### config.mk
export PLATFORM = ihp-sg13g2
export DESIGN_NAME = counter_bank_snapshot_flat
export DESIGN_NICKNAME = d
export VERILOG_FILES = /design/src/rtl/counter_bank_snapshot_if.sv /design/src/rtl/counter_bank_snapshot.sv /design/src/flat_wrapper.sv
export SDC_FILE = /design/constraint.sdc
export NUM_CORES = 1
export LEC_CHECK = 0
export BUFFER_PORTS_ARGS = -buffer_cell sg13g2_buf_2
export CAP_MARGIN = 20
export CORE_ASPECT_RATIO = 0.9
export CORE_MARGIN = 20
export CORE_UTILIZATION = 50
export CTS_CLUSTER_SIZE = 6
export DETAILED_ROUTE_END_ITERATION = 6
export GPL_TIMING_DRIVEN = 0
export PLACE_DENSITY_LB_ADDON = 0.12
export SLEW_MARGIN = 20
export SYNTH_ARGS = -nofsm -noshare
export SYNTH_HDL_FRONTEND = slang
export SYNTH_SLANG_ARGS = --single-unit
### constraint.sdc
create_clock -name clk_i -period 2.2 [get_ports clk_i]
set_input_delay 0.22 -clock clk_i [delete_from_list [all_inputs] [get_ports clk_i]]
set_output_delay 0.22 -clock clk_i [all_outputs]
set_load 0.03 [all_outputs]
### src/rtl/counter_bank_snapshot_if.sv
// Snapshot readout channel: one counter value per beat, valid/ready handshake.
// The producer holds channel and data stable while ready is low.
interface counter_bank_snapshot_if #(
    parameter int WIDTH       = 8,
    parameter int NR_CHANNELS = 4
);
    localparam int CH_W = (NR_CHANNELS > 1) ? $clog2(NR_CHANNELS) : 1;

    logic            rd_valid_o;
    logic            rd_ready_i;
    logic [CH_W-1:0] rd_channel_o;
    logic [WIDTH-1:0] rd_data_o;

    modport master (output rd_valid_o, output rd_channel_o, output rd_data_o, input rd_ready_i);
    modport slave  (input rd_valid_o, input rd_channel_o, input rd_data_o, output rd_ready_i);
endinterface

### src/rtl/counter_bank_snapshot.sv
// Bank of wrap/saturate event counters with an atomic snapshot streamed out one channel per beat.
// First beat 1 cycle after snap_i; beats hold while rd_ready_i is low; snap_i while busy is dropped.
module counter_bank_snapshot #(
    parameter int WIDTH       = 8,
    parameter int NR_CHANNELS = 4,
    parameter int SATURATE    = 0
) (
    input  logic                   clk_i,
    input  logic                   rst_i,
    input  logic [NR_CHANNELS-1:0] enable_i,
    input  logic [NR_CHANNELS-1:0] clear_i,
    input  logic [WIDTH-1:0]       limit_i,
    input  logic                   snap_i,
    counter_bank_snapshot_if.master rd,
    output logic [NR_CHANNELS-1:0] wrap_o,
    output logic                   busy_o,
    output logic                   snap_drop_o
);
    localparam int CH_W = (NR_CHANNELS > 1) ? $clog2(NR_CHANNELS) : 1;
    localparam logic [CH_W-1:0] LAST_CH = CH_W'(NR_CHANNELS - 1);

    typedef enum logic {IDLE, STREAM} state_t;

    logic [WIDTH-1:0]       cnt_q    [NR_CHANNELS];
    logic [WIDTH-1:0]       cnt_d    [NR_CHANNELS];
    logic [WIDTH-1:0]       shadow_q [NR_CHANNELS];
    logic [NR_CHANNELS-1:0] wrap_q, wrap_d;

    state_t           state_q;
    logic             busy_q, valid_q, drop_q;
    logic [CH_W-1:0]  ch_q, ch_nxt;
    logic [WIDTH-1:0] data_q;

    assign ch_nxt = ch_q + CH_W'(1);

    always_comb begin
        for (int i = 0; i < NR_CHANNELS; i++) begin
            cnt_d[i]  = cnt_q[i];
            wrap_d[i] = 1'b0;
            if (clear_i[i]) begin
                cnt_d[i] = '0;
            end else if (enable_i[i]) begin
                if (cnt_q[i] < limit_i) begin
                    cnt_d[i] = cnt_q[i] + WIDTH'(1);
                    // Saturating counters flag only the increment that lands on the limit.
                    if (SATURATE != 0 && cnt_d[i] == limit_i) wrap_d[i] = 1'b1;
                end else if (SATURATE == 0) begin
                    cnt_d[i]  = '0;
                    wrap_d[i] = 1'b1;
                end else begin
                    cnt_d[i] = limit_i;
                end
            end
        end
    end

    always_ff @(posedge clk_i or posedge rst_i) begin
        if (rst_i) begin
            for (int i = 0; i < NR_CHANNELS; i++) cnt_q[i] <= '0;
            wrap_q <= '0;
        end else begin
            for (int i = 0; i < NR_CHANNELS; i++) cnt_q[i] <= cnt_d[i];
            wrap_q <= wrap_d;
        end
    end

    always_ff @(posedge clk_i or posedge rst_i) begin
        if (rst_i) begin
            for (int i = 0; i < NR_CHANNELS; i++) shadow_q[i] <= '0;
            state_q <= IDLE;
            busy_q  <= 1'b0;
            valid_q <= 1'b0;
            drop_q  <= 1'b0;
            ch_q    <= '0;
            data_q  <= '0;
        end else begin
            case (state_q)
                IDLE: begin
                    drop_q <= 1'b0;
                    if (snap_i) begin
                        // Capture the values the counters take on this same edge.
                        for (int i = 0; i < NR_CHANNELS; i++) shadow_q[i] <= cnt_d[i];
                        state_q <= STREAM;
                        busy_q  <= 1'b1;
                        valid_q <= 1'b1;
                        ch_q    <= '0;
                        data_q  <= cnt_d[0];
                    end
                end
                STREAM: begin
                    drop_q <= snap_i;
                    if (rd.rd_ready_i) begin
                        if (ch_q == LAST_CH) begin
                            state_q <= IDLE;
                            busy_q  <= 1'b0;
                            valid_q <= 1'b0;
                            ch_q    <= '0;
                            data_q  <= '0;
                        end else begin
                            ch_q   <= ch_nxt;
                            data_q <= shadow_q[ch_nxt];
                        end
                    end
                end
                default: state_q <= IDLE;
            endcase
        end
    end

    assign rd.rd_valid_o   = valid_q;
    assign rd.rd_channel_o = ch_q;
    assign rd.rd_data_o    = data_q;
    assign wrap_o          = wrap_q;
    assign busy_o          = busy_q;
    assign snap_drop_o     = drop_q;
endmodule
### src/flat_wrapper.sv
// flat-port wrapper written by rule: the top's interface ports become plain ports
module counter_bank_snapshot_flat 
#(
    parameter int WIDTH       = 8,
    parameter int NR_CHANNELS = 4,
    parameter int SATURATE    = 0
)
  (clk_i, rst_i, enable_i, clear_i, limit_i, snap_i, wrap_o, busy_o, snap_drop_o, rd_rd_valid_o, rd_rd_channel_o, rd_rd_data_o, rd_rd_ready_i);
  counter_bank_snapshot_if #(.WIDTH(WIDTH), .NR_CHANNELS(NR_CHANNELS)) rd_i ();
  input  logic clk_i;
  input  logic rst_i;
  input  logic [NR_CHANNELS-1:0] enable_i;
  input  logic [NR_CHANNELS-1:0] clear_i;
  input  logic [WIDTH-1:0] limit_i;
  input  logic snap_i;
  output logic [NR_CHANNELS-1:0] wrap_o;
  output logic busy_o;
  output logic snap_drop_o;
  output wire logic [$bits(rd_i.rd_valid_o)-1:0] rd_rd_valid_o;
  output wire logic [$bits(rd_i.rd_channel_o)-1:0] rd_rd_channel_o;
  output wire logic [$bits(rd_i.rd_data_o)-1:0] rd_rd_data_o;
  input wire logic [$bits(rd_i.rd_ready_i)-1:0] rd_rd_ready_i;
  assign rd_rd_valid_o = rd_i.rd_valid_o;
  assign rd_rd_channel_o = rd_i.rd_channel_o;
  assign rd_rd_data_o = rd_i.rd_data_o;
  assign rd_i.rd_ready_i = rd_rd_ready_i;
  counter_bank_snapshot #(.WIDTH(WIDTH), .NR_CHANNELS(NR_CHANNELS), .SATURATE(SATURATE)) u_core (.clk_i(clk_i), .rst_i(rst_i), .enable_i(enable_i), .clear_i(clear_i), .limit_i(limit_i), .snap_i(snap_i), .rd(rd_i), .wrap_o(wrap_o), .busy_o(busy_o), .snap_drop_o(snap_drop_o));
endmodule
# Word level (Yosys, flattened, before mapping)
# Index checks and enable logic that the tools add are counted.
# word_totals
reg_bits,81
input_bits,20
output_inout_bits,17
word_cells,77
# op_classes
addsub,5
magnitude_cmp,5
n_eq_ne,4
n_mux,44
bitwise_logic,2
n_reduce_logical,3
# ops
cell,n
$mux W8,17
$add A8 B1 Y8 const B,4
$lt A8 B8 Y1,4
$mux W1,18
$bmux W8 S2,1
$pmux W8 S2,1
$mux W2,3
$ne A2 B2 Y1 const B,3
$pmux W1 S2,3
$pmux W2 S2,1
$reduce_and A2 Y1,2
$ge A3 B3 Y1 const B,1
$not A2 Y3,1
$reduce_and A3 Y1,1
$add A2 B1 Y2 const B,1
$eq A2 B2 Y1 const B,1
$not A1 Y1,1

# Depth between registers and ports, before layout
# Gate-level depths: netlist of run 1.
# logic_depth
word_depth,8
mapped_depth,8
ltp_nobuf,6

# Least setup slack after synthesis of run 1
# No wires, ideal clock.
# synth_timing
path_type,input port to flip-flop
start,input limit_i[6]
end,register u_core.shadow_q[1] in the netlist's numbering
setup_ns,0.124
arrival_ns,1.092
required_ns,2.076
path_slack_ns,0.984
cell_stages,7
n_path_buf,1
cell_sequence,buf_8 -> nor2b_2 -> or4_1 -> or4_1 -> and2_1 -> a221oi_1 -> o21ai_1
# synth_via
elab_chain_len,4
# synth_rtl
element,line_no,source
"start, declared",flat_wrapper.sv:14,input logic [WIDTH-1:0] limit_i;
$lt A8 B8 Y1,counter_bank_snapshot.sv:43,if (cnt_q[i] < limit_i) begin
$mux W8,counter_bank_snapshot.sv:43,
$mux W8,counter_bank_snapshot.sv:42,end else if (enable_i[i]) begin
$mux W8,counter_bank_snapshot.sv:40,if (clear_i[i]) begin
"end, declared",counter_bank_snapshot.sv:26,logic [WIDTH-1:0] shadow_q [NR_CHANNELS];
# No other way between the ends.
# A chain may end at the register's enable or synchronous reset.

# Worst setup path in the final report of run 1
# layout_timing
start,"register u_core.ch_q[1], in the netlist u_core.rd.rd_channel_o[1]"
end,"register u_core.data_q[5], in the netlist u_core.rd.rd_data_o[5]"
# layout_via
elab_chain_len,8
word_cells_on_any_way,9
cone_classes,1 x add/sub; 1 x eq/ne; 6 x mux; 1 x bitwise
# layout_rtl
element,line_no,source
"start, declared",counter_bank_snapshot.sv:31,"logic [CH_W-1:0] ch_q, ch_nxt;"
"start signal, assigned",counter_bank_snapshot.sv:100,ch_q <= ch_nxt;
$add A2 B1 Y2,counter_bank_snapshot.sv:34,assign ch_nxt = ch_q + CH_W'(1);
$not A2 Y3 (implied by the code),counter_bank_snapshot.sv:101,data_q <= shadow_q[ch_nxt];
$bmux W8 S2,counter_bank_snapshot.sv:101,
$mux W8 (implied by the code) (2 in a row),counter_bank_snapshot.sv:101,
$mux W8 (*),counter_bank_snapshot.sv:93,if (ch_q == LAST_CH) begin
$mux W8 (*),counter_bank_snapshot.sv:92,if (rd.rd_ready_i) begin
$pmux W8 S2 (*),counter_bank_snapshot.sv:77,case (state_q)
"end signal, assigned",counter_bank_snapshot.sv:87,data_q <= cnt_d[0];
"end signal, assigned",counter_bank_snapshot.sv:101,
"end, declared",counter_bank_snapshot.sv:32,logic [WIDTH-1:0] data_q;
# Mark *: on every way between the ends. The rest lies on a longest branch, timed or not. The select of a mux whose other input is x is not followed.

==> impl_metrics.json, run 1 <==
{
  "outcome": "complete, but fails checks",
  "violations": "max-fanout violations",
  "wl_per_cell_um": 27.1,
  "die_h_um": 156,
  "path_common_cell": "buf_1",
  "ys_ff_latch": 75,
  "crit_path_end_kind": "flip-flop",
  "cts_sinks": 75,
  "powerDensity_nw_per_um2": 436,
  "fin_skew_ns": 0.00608,
  "power_leakage_nw": 402,
  "well_tap_count": 0,
  "topRoutingLayerUsed": "Metal5",
  "initial_core_util_pct": 52.8,
  "place_congestion": 0.516,
  "cp_max_fo": 8,
  "maxSlewViolCount": 0,
  "cts_resized": 0,
  "arrival_ns": 1.66,
  "grt_pass1_vias": 3463,
  "antenna_found_initial": 0,
  "area_growth_pct": 11.9,
  "fp.dieW_um": 168,
  "power.switching_mw": 0.784,
  "fin_cells": 544,
  "worst_pin_slew_ns": 0.275,
  "period_share_pct": 66.2,
  "dp_hpwl_um": 11600,
  "synth_cell_types": 38,
  "cts.clk_slew.worst_paths_ns": 0.03,
  "wl_metal3_um": 6890,
  "first_iter_violations": 180,
  "netlist_instances": 467,
  "grt_pass1_wl_um": 22700,
  "diodes": 0,
  "drive_above_1_share_pct": 12.3,
  "syn_avg_cell_area_um2": 15.9,
  "drt-metal2-wl_um": 7130,
  "htree_num_levels": 4,
  "vias": 3469,
  "rows": 29,
  "vias_per_cell": 6.38,
  "n_fill_cell": 753,
  "max_stage_delay_ns": 0.22,
  "syn_nets": 487,
  "critPathLaunchType": "flip-flop",
  "fin_hold_ws_ns": 0.0304,
  "p_sw_share_pct": 21.7,
  "die_area_um2": 26200,
  "cts_tree": "done",
  "power_frac_clock_pct": 25.6,
  "core_um2": 14000,
  "relSlewSlack_pct": 89.0,
  "yosysSeqAreaShare_pct": 49.5,
  "critical_path_class": "reg -> reg",
  "peakVddDrop_v": 0.00867,
  "clk_latency_ns": 0.33,
  "slowest_stage": "buf_1",
  "ant_nets": 0,
  "cts_setup_buffers": 0,
  "wl_metal4_um": 594,
  "timing.fmax_ghz": 0.686,
  "hold_violations": 0,
  "yosys_warnings": 1,
  "combPwrFrac_pct": 16.1,
  "io_buffers": 30,
  "cts_made_buffers": 17,
  "setup_viol": 0,
  "p_int_mw": 2.84,
  "seqPwrFrac_pct": 58.3,
  "required_ns": 2.40,
  "finalCriticalPeriod_ns": 1.46,
  "wirelength_um": 14800,
  "grt_overflow": 0,
  "rsz0062_at_grt": "no",
  "dp.cells": 521,
  "drcViolationCount": 0,
  "drtPass1Iterations": 4,
  "ios": 37,
  "hold_class": "in -> reg",
  "drv_fanout": 1,
  "cts.path.max_buffers": 2,
  "crit_path_cell_trace": "buf_1, buf_1, buf_1, buf_1, a21oi_1, o21ai_1, a22oi_1, o21ai_1",
  "syn_area_um2": 7420,
  "power.total_mw": 3.62,
  "grt_max_degree": 17,
  "grtUsageTotal_pct": 7.78,
  "drv_cap": 0,
  "postCtsHoldBufs": 0,
  "final_nets": 561,
  "clockRootBuffer": "buf_4"
}
==> power by group through the flow <==
stage	registers, mW	logic [mW]	clock network, mW
global route	2.12	0.629	0.988
floorplan	2.16	0.347	0
global placement	2.13	0.539	0
detailed placement	2.13	0.574	0
CTS	2.11	0.578	0.937
finish	2.11	0.584	0.927
==> cells in the mapped netlist (all sizes together) <==
| cell | n | share of area, % |
|---|---|---|
| xor2 | 11 | 2.2 |
| and2 | 6 | 0.73 |
| or3 | 1 | 0.17 |
| nand2b | 31 | 3.9 |
| inv | 30 | 2.4 |
| a21o | 4 | 0.71 |
| nor2b | 34 | 4.2 |
| and4 | 1 | 0.20 |
| a21oi | 14 | 1.8 |
| nand3 | 8 | 0.98 |
| dfrbpq | 75 | 50 |
| nor3 | 11 | 1.5 |
| mux4 | 2 | 1.0 |
| nor2 | 50 | 4.9 |
| nor4 | 4 | 0.59 |
| or2 | 4 | 0.49 |
| xnor2 | 16 | 3.1 |
| nand4 | 7 | 1.0 |
| buf | 22 | 3.6 |
| nand3b | 3 | 0.51 |
| mux2 | 3 | 0.73 |
| a22oi | 9 | 1.3 |
| o21ai | 57 | 7.0 |
| or4 | 2 | 0.39 |
| a221oi | 9 | 1.8 |
| nand2 | 53 | 5.2 |
==> metal layers <==
layer   vias to the layer above  GRT usage (%)
Metal1                     1775              -
Metal2                     1599           18.5
Metal3                       87           13.0
Metal4                        8         0.0353
Metal5                        -          0.255
==> final timing paths <==
check | startpoint | endpoint | slack, ns | cells past startpoint
max in group asynchronous | rst_i | u_core.shadow_q[21] | 1.30 | 5
max | u_core.rd.rd_channel_o[1] | u_core.rd.rd_data_o[5] | 0.74 | 8
min in group asynchronous | rst_i | u_core.shadow_q[19] | 0.35 | 3
min reg2reg | u_core.shadow_q[22] | u_core.shadow_q[22] | 0.29 | 2
min | clear_i[1] | u_core.wrap_o[1] | 0.03 | 2
max reg2reg | u_core.rd.rd_channel_o[1] | u_core.rd.rd_data_o[5] | 0.74 | 8
==> layout make-up <==
class	count	area, µm²	share of cell area [%]
inverters	30	176	2.12
multi-input cells	340	3300	39.8
clock buffers	17	392	4.72
clock inverters	5	27.2	0.328
repair buffers	55	463	5.57
flip-flops and latches	75	3670	44.2
plain buffers	22	269	3.23
==> cell usage in the layout (no fill, tap or decap), drive strengths merged <==
cell and instances:
nand2 53, or3 1, a21o 4, a221oi 9, mux4 2, nand2b 31, or2 4, nand3 8
xor2 11, a21oi 14, nor4 4, nor2b 34, nor2 50, nor3 11, mux2 3, inv 35
nand4 7, dfrbpq 75, and2 6, xnor2 16, a22oi 9, and4 1, o21ai 57, dlygate4sd3 1
buf 93, or4 2, nand3b 3
==> sequential cells by signal, indices dropped and copies added (netlist names) <==
register	cells
u_core.cnt_q	32
u_core.shadow_q	26
u_core.rd.rd_data_o	8
u_core.wrap_o	4
u_core.rd.rd_channel_o	2
u_core.busy_o	1
u_core.snap_drop_o	1
u_core.state_q	1
==> cell families (layout without fill, tap and decap cells) <==
family	count (synthesis)	in the layout	share of synthesized area (%)
compound gates	93	93	12.5
mux	5	5	1.76
simple gates	215	215	24.9
buf+inv	52	129	5.99
xor+xnor	27	27	5.28
flops	75	75	49.5
==> critical path, delay by kind of cell, from the launching register on <==
kind	cells	cell delay, ns
compound gates	4	0.48
buf+inv	4	0.68
flops	1	0.18
==> through the flow <==
step	setup TNS (ns)	util, %	setup slack, ns	instance area, µm²
after floorplan	0	-	0.468	7420
after global placement	-6.05	54.8	-0.105	7690
after detailed placement	0	56.0	0.563	7870
after CTS	0	59.0	0.762	8290
after global routing	0	59.1	0.588	8300
final	0	59.1	0.743	8300
No activity file was read; power rests on OpenSTA's default activity.
==> run 2, diff against run 1 <==
--- a/config.mk
+++ b/config.mk
@@ -5,6 +5,7 @@
 export SDC_FILE = /design/constraint.sdc
 export NUM_CORES = 1
 export LEC_CHECK = 0
+export ABC_AREA = 1
 export BUFFER_PORTS_ARGS = -buffer_cell sg13g2_buf_2
 export CAP_MARGIN = 20
 export CORE_ASPECT_RATIO = 0.9
==> constraint.sdc (replaced) <==
create_clock -name clk_i -period 1.44 [get_ports clk_i]
set_input_delay 0.144 -clock clk_i [delete_from_list [all_inputs] [get_ports clk_i]]
set_output_delay 0.144 -clock clk_i [all_outputs]
set_load 0.03 [all_outputs]
==> run 2 against run 1 <==
The flow still finishes with violations (max-fanout violations). Worst setup slack lost 0.61 ns. Hold slack worse by 0.0092 ns. Maximum frequency rose by 12%. Clock skew decreased by 0.00059 ns. Combinational power increased by 82%. Critical endpoint is now u_core.cnt_q[14].
==> impl_metrics.json, run 2 <==
{
  "outcome": "complete, but fails checks",
  "violations": "max-fanout violations",
  "finalCriticalPeriod_ns": 1.30,
  "drcViolationCount": 0,
  "crit_path_end_kind": "flip-flop",
  "die_area_um2": 25800,
  "relSlewSlack_pct": 87.2,
  "combPwrFrac_pct": 18.4,
  "min_from": "rd_rd_ready_i",
  "wirelength_um": 14500,
  "slowest_stage": "dfrbpq_1",
  "grt_pass1_wl_um": 23200,
  "netlist_instances": 485,
  "cts_sinks": 75,
  "rows": 29,
  "reg2regPathDepth": 16,
  "power_leakage_nw": 380,
  "critPathLaunchType": "flip-flop",
  "io_buffers": 34,
  "rr_startpoint": "u_core.cnt_q[9]",
  "required_ns": 1.65,
  "placed_area_um2": 7800,
  "clockRootBuffer": "buf_4",
  "power.switching_mw": 1.40,
  "area_growth_pct": 14.2,
  "wl_per_cell_um": 25.2,
  "well_tap_count": 0,
  "yosys_warnings": 1,
  "drv_cap": 0,
  "diodes": 0,
  "crit_path_cell_trace": "inv_1, nand2_1, o21ai_1, nand2_1, nand2_1, nand2_1, nand2_1, nand2_1, nand2_1, nand2_1, nand2b_1, buf_4, buf_2, nand2_2, buf_2, nor2b_1",
  "final_common_cell": "nand2_1",
  "timing.fmax_ghz": 0.767,
  "r2r-end": "u_core.cnt_q[14]",
  "critical_path_class": "reg -> reg",
  "cts.clk_slew.worst_paths_ns": 0.04,
  "synth_most_common_cell": "nand2_1",
  "place_congestion": 0.481,
  "hold_class": "in -> reg",
  "vias": 3459,
  "die_h_um": 154,
  "cp_max_fo": 8,
  "rsz0062_at_grt": "no",
  "synth_cell_types": 25,
  "final_nets": 593,
  "worst_pin_slew_ns": 0.321,
  "core_um2": 13900,
  "max_stage_delay_ns": 0.20,
  "min_path_cells": 3,
  "dp_hpwl_um": 11400,
  "cts.path.max_buffers": 2,
  "grt_pass1_vias": 3610,
  "top_register": "u_core.cnt_q",
  "seqCellArea_um2": 3670,
  "drtPass1Iterations": 4,
  "synth_common_cells": "101 x nand2_1, 75 x dfrbpq_1, 55 x inv_1",
  "fp.dieW_um": 167,
  "first_iter_violations": 182,
  "drive_above_1_share_pct": 18.2,
  "largest_reg_flops": 32,
  "arrival_ns": 1.51,
  "seqPwrFrac_pct": 57.1,
  "fin_area_um2": 8320,
  "ant_nets": 0,
  "fin_hold_ws_ns": 0.0213,
  "hold_violations": 0,
  "synth_top_area_share_pct": 50.5,
  "min_to": "u_core.rd.rd_channel_o[0]",
  "syn_avg_cell_area_um2": 15.0,
  "yosysSeqAreaShare_pct": 50.5,
  "setup_viol": 0,
  "period_share_pct": 90.5,
  "cts_made_buffers": 17,
  "powerDensity_nw_per_um2": 696,
  "peakVddDrop_v": 0.0251,
  "fin_skew_ns": 0.00549,
  "critical_path.n_buffers_inverters": 4,
  "initial_core_util_pct": 52.4,
  "cp_top_family": "simple AND/OR/NAND/NOR gates",
  "grtUsageTotal_pct": 7.89,
  "clk_latency_ns": 0.33,
  "multi_input_area_um2": 3080,
  "drv_fanout": 1,
  "grt_overflow": 0,
  "syn_area_um2": 7280,
  "antenna_found_initial": 0,
  "synthTopCellsByArea": "dfrbpq_1 50%, nand2_1 10%, xnor2_1 5.4%",
  "maxSlewViolCount": 0,
  "n_fill_cell": 792,
  "cts_tree": "done",
  "synthFlopType": "dfrbpq_1",
  "power.total_mw": 5.78,
  "p_sw_share_pct": 24.1,
  "ios": 37,
  "syn_nets": 505,
  "r2r_setup_slack_ns": 0.14,
  "final_cell_mix": "101 x nand2_1, 75 x dfrbpq_1, 59 x inv_1",
  "path_common_cell": "nand2_1",
  "ys_ff_latch": 75,
  "vias_per_cell": 6.01,
  "synth_area_leader_cell": "dfrbpq_1",
  "power_frac_clock_pct": 24.5,
  "grt_max_degree": 17,
  "htree_num_levels": 4,
  "p_int_mw": 4.39
}
-- run 2: cell count changes in the layout (fill, tap and decap cells not counted), moves of 11 or more --
cell      change
nor2b_1      -17
nand4_1      +12
nand2b_1     -24
xnor2_1      +11
nand2_2      +18
nand2_1      +49
nand3_1      +15
o21ai_1      -41
inv_1        +25
a22oi_1      +21
nor2_2       +13
-- run 2: cell families (layout without fill, tap and decap cells) --
logic type	count (synthesis)	in the layout	share of synthesized area, %
XOR/XNOR	31	31	6.18
buffers and inverters	77	168	7.25
AND/OR/NAND/NOR	242	242	27.9
AO/OA/AOI/OAI	60	60	8.21
flip-flops	75	75	50.5
-- run 2: worst max path at each step --
stage	startpoint	to	slack [ns]	cells after the start
after floorplan	u_core.cnt_q[16]	u_core.shadow_q[23]	0.38	10
after global placement	rst_i	u_core.cnt_q[14]	0.08	2
after detailed placement	limit_i[2]	u_core.shadow_q[27]	-0.08	17
after CTS	u_core.cnt_q[17]	u_core.shadow_q[19]	0.07	15
after global routing	u_core.cnt_q[0]	u_core.cnt_q[6]	0.003	15
final	u_core.cnt_q[9]	u_core.cnt_q[14]	0.14	16
-- run 2: power by group through the flow --
stage	logic, mW	registers (mW)	clock network, mW
after floorplan	0.528	3.45	0
after global placement	0.984	3.33	0
after detailed placement	1.05	3.33	0
after CTS	1.06	3.30	1.44
after global routing	1.16	3.32	1.52
final	1.06	3.30	1.42
-- run 2: per-layer routing --
layer | GRT usage [%] | up-vias | wire length [µm]
Metal4 | 0 | 0 | 427
Metal5 | 0 | - | 0
Metal3 | 12.7 | 63 | 6680
Metal1 | - | 1799 | -
Metal2 | 19.7 | 1597 | 7430
-- run 2: worst min-delay path, delay by kind of cell --
family | cells | cell delay [ns]
buffers and inverters | 1 | 0.06
AND/OR/NAND/NOR | 1 | 0.05
AO/OA/AOI/OAI | 1 | 0.06
-- run 2: timing repair --
action                                  4_1_cts  5_1_grt
endpoints found under the setup margin        1       35
cloned                                        0        0
hold buffers                                  3        0
pin swaps                                     1        2
resized for setup                             0        5
endpoints found under the hold margin         3        0
setup buffers                                 1        2
-- run 2: per-stage QoR --
stage | cells | util [%] | TNS [ns] | setup slack [ns]
floorplan | 485 | - | 0 | 0.384
global placement | 519 | 54.6 | 0 | 0.0779
CTS | 574 | 59.6 | 0 | 0.0702
detailed placement | 548 | 56.2 | -0.108 | -0.0750
finish | 576 | 59.9 | 0 | 0.137
global route | 576 | 59.9 | 0 | 0.00309
-- run 2: area by class of cell --
type	instances	share of cell area, %
repair buffers	69	7.33
clock buffers	17	4.71
clock inverters	5	0.327
flip-flops and latches	75	44.2
plain buffers	15	1.96
inverters	62	4.41
multi-input cells	333	37.1
==> run 3, diff against run 2 <==
--- a/config.mk
+++ b/config.mk
@@ -14,7 +14,7 @@
 export CTS_CLUSTER_SIZE = 6
 export DETAILED_ROUTE_END_ITERATION = 6
 export GPL_TIMING_DRIVEN = 0
-export PLACE_DENSITY_LB_ADDON = 0.12
+export PLACE_DENSITY = 0.81
 export SLEW_MARGIN = 20
 export SYNTH_ARGS = -nofsm -noshare
 export SYNTH_HDL_FRONTEND = slang
==> run 3 against run 2 <==
The flow still finishes with violations (max-fanout violations). Clock power barely moved. Global-route usage fell by 0.18 points. Via count rose by 0.46%. Clock-buffer cell count did not move. Non-clock buffer count fell by 1. Power fell by 0.41%. Largest cell class unchanged. Largest power group unchanged. Highest routed layer is now Metal5.
==> impl_metrics.json, run 3 (synthesis results as in run 2) <==
{
  "htree_num_levels": 4,
  "drcViolationCount": 0,
  "grt_pass1_wl_um": 22800,
  "hold_class": "in -> reg",
  "required_ns": 1.64,
  "grt_max_degree": 17,
  "final_cell_mix": "100 x nand2_1, 74 x dfrbpq_1, 59 x inv_1",
  "drv_cap": 0,
  "die_h_um": 154,
  "io_buffers": 34,
  "grt_overflow": 0,
  "drive_above_1_share_pct": 18.3,
  "vias": 3475,
  "period_share_pct": 90.8,
  "top_register": "u_core.cnt_q",
  "drtPass1Iterations": 4,
  "slowest_stage": "dfrbpq_1",
  "final_common_cell": "nand2_1",
  "clk_latency_ns": 0.33,
  "well_tap_count": 0,
  "ios": 37,
  "grtUsageTotal_pct": 7.71,
  "place_congestion": 0.482,
  "initial_core_util_pct": 52.4,
  "maxSlewViolCount": 0,
  "crit_path_end_kind": "flip-flop",
  "cts_tree": "done",
  "cts_made_buffers": 17,
  "cp_max_fo": 8,
  "diodes": 0,
  "fin_util_pct": 59.8,
  "outcome": "complete, but fails checks",
  "cts_sinks": 75,
  "peakVddDrop_v": 0.0132,
  "fp.dieW_um": 167,
  "wl_per_cell_um": 24.9,
  "timing.fmax_ghz": 0.765,
  "finalCriticalPeriod_ns": 1.31,
  "first_iter_violations": 215,
  "antenna_found_initial": 0,
  "worst_pin_slew_ns": 0.301,
  "relSlewSlack_pct": 88.0,
  "max_stage_delay_ns": 0.20,
  "setup_viol": 0,
  "dp_hpwl_um": 11500,
  "fin_skew_ns": 0.00501,
  "core_um2": 13900,
  "power_leakage_nw": 389,
  "powerDensity_nw_per_um2": 694,
  "drv_fanout": 1,
  "cts.clk_slew.worst_paths_ns": 0.03,
  "vias_per_cell": 6.04,
  "area_growth_pct": 14.0,
  "critPathLaunchType": "flip-flop",
  "placed_area_um2": 7800,
  "violations": "max-fanout violations",
  "wirelength_um": 14300,
  "die_area_um2": 25800,
  "clockRootBuffer": "buf_4",
  "final_nets": 592,
  "cts.path.max_buffers": 2,
  "ant_nets": 0,
  "critical_path_class": "reg -> reg",
  "crit_path_cell_trace": "inv_1, nand2_1, o21ai_1, nand2_1, nand2_1, nand2_1, nand2_1, nand2_1, nand2_1, nand2_1, nand2b_1, buf_4, buf_2, nand2_2, nor2b_1",
  "largest_reg_flops": 32,
  "path_common_cell": "nand2_1",
  "fin_area_um2": 8300,
  "grt_pass1_vias": 3534,
  "arrival_ns": 1.51,
  "rows": 29,
  "rsz0062_at_grt": "yes",
  "hold_violations": 0
}
## run 3: cell types whose count changed in the layout (fill, tap and decap cells not counted), sizes merged
cell / change
buf: -1
## run 3: worst paths after layout
| path | cells past startpoint | end | slack (ns) | startpoint |
|---|---|---|---|---|
| max | 15 | u_core.cnt_q[8] | 0.13 | u_core.cnt_q[9] |
| min reg2reg | 2 | u_core.snap_drop_o | 0.28 | u_core.state_q |
| max reg2reg | 15 | u_core.cnt_q[8] | 0.13 | u_core.cnt_q[9] |
| min | 3 | u_core.rd.rd_channel_o[0] | 0.02 | rd_rd_ready_i |
| max in group asynchronous | 5 | u_core.cnt_q[18] | 0.63 | rst_i |
| min in group asynchronous | 3 | u_core.cnt_q[31] | 0.21 | rst_i |
## run 3: cell type report
cell class,instances,area [µm²]
multi-input combinational,333,3080
buffer,15,163
clock buffer,17,392
clock inverter,5,27.2
inverter,62,367
timing repair buffer,68,595
fill,748,5590
sequential,75,3680
## run 3: per-stage QoR
step	power, mW	instances	setup WS [ns]	TNS [ns]	hold WS [ns]
after global placement	4.30	519	0.106	0	0.266
final	5.76	575	0.133	0	0.0229
after floorplan	3.98	485	0.384	0	0.200
after detailed placement	4.38	548	-0.0660	-0.131	0.268
after CTS	5.79	573	0.0196	0	0.0142
after global routing	5.99	575	-0.00190	-0.00190	0.0210
## run 3: routing by layer
layer   routed length, µm  global-route usage (%)  share of wire (%)
Metal5                 26                       0               0.18
Metal4                693                   0.316                4.8
Metal3               6410                    12.6                 45
Metal2               7190                    18.6                 50
## run 3: repair_timing
action | 4_1_cts | 5_1_grt
hold buffers | 3 | 0
setup buffers | 0 | 2
hold endpoints to repair | 3 | 0
resized for setup | 0 | 6
endpoints found under the setup margin | 0 | 27
## run 3: power by group
| group | switching (mW) | internal, mW |
|---|---|---|
| Clock | 0.551 | 0.846 |
| Sequential | 0.110 | 3.20 |
| Combinational | 0.712 | 0.343 |
| Total | 1.37 | 4.39 |
## run 3: critical path: cells and delay by family, from the launching register on
kind                   cells  cell delay [ns]
AND/OR/NAND/NOR           11             0.67
buffers and inverters      3             0.27
flip-flops                 1             0.20
AO/OA/AOI/OAI              1             0.04
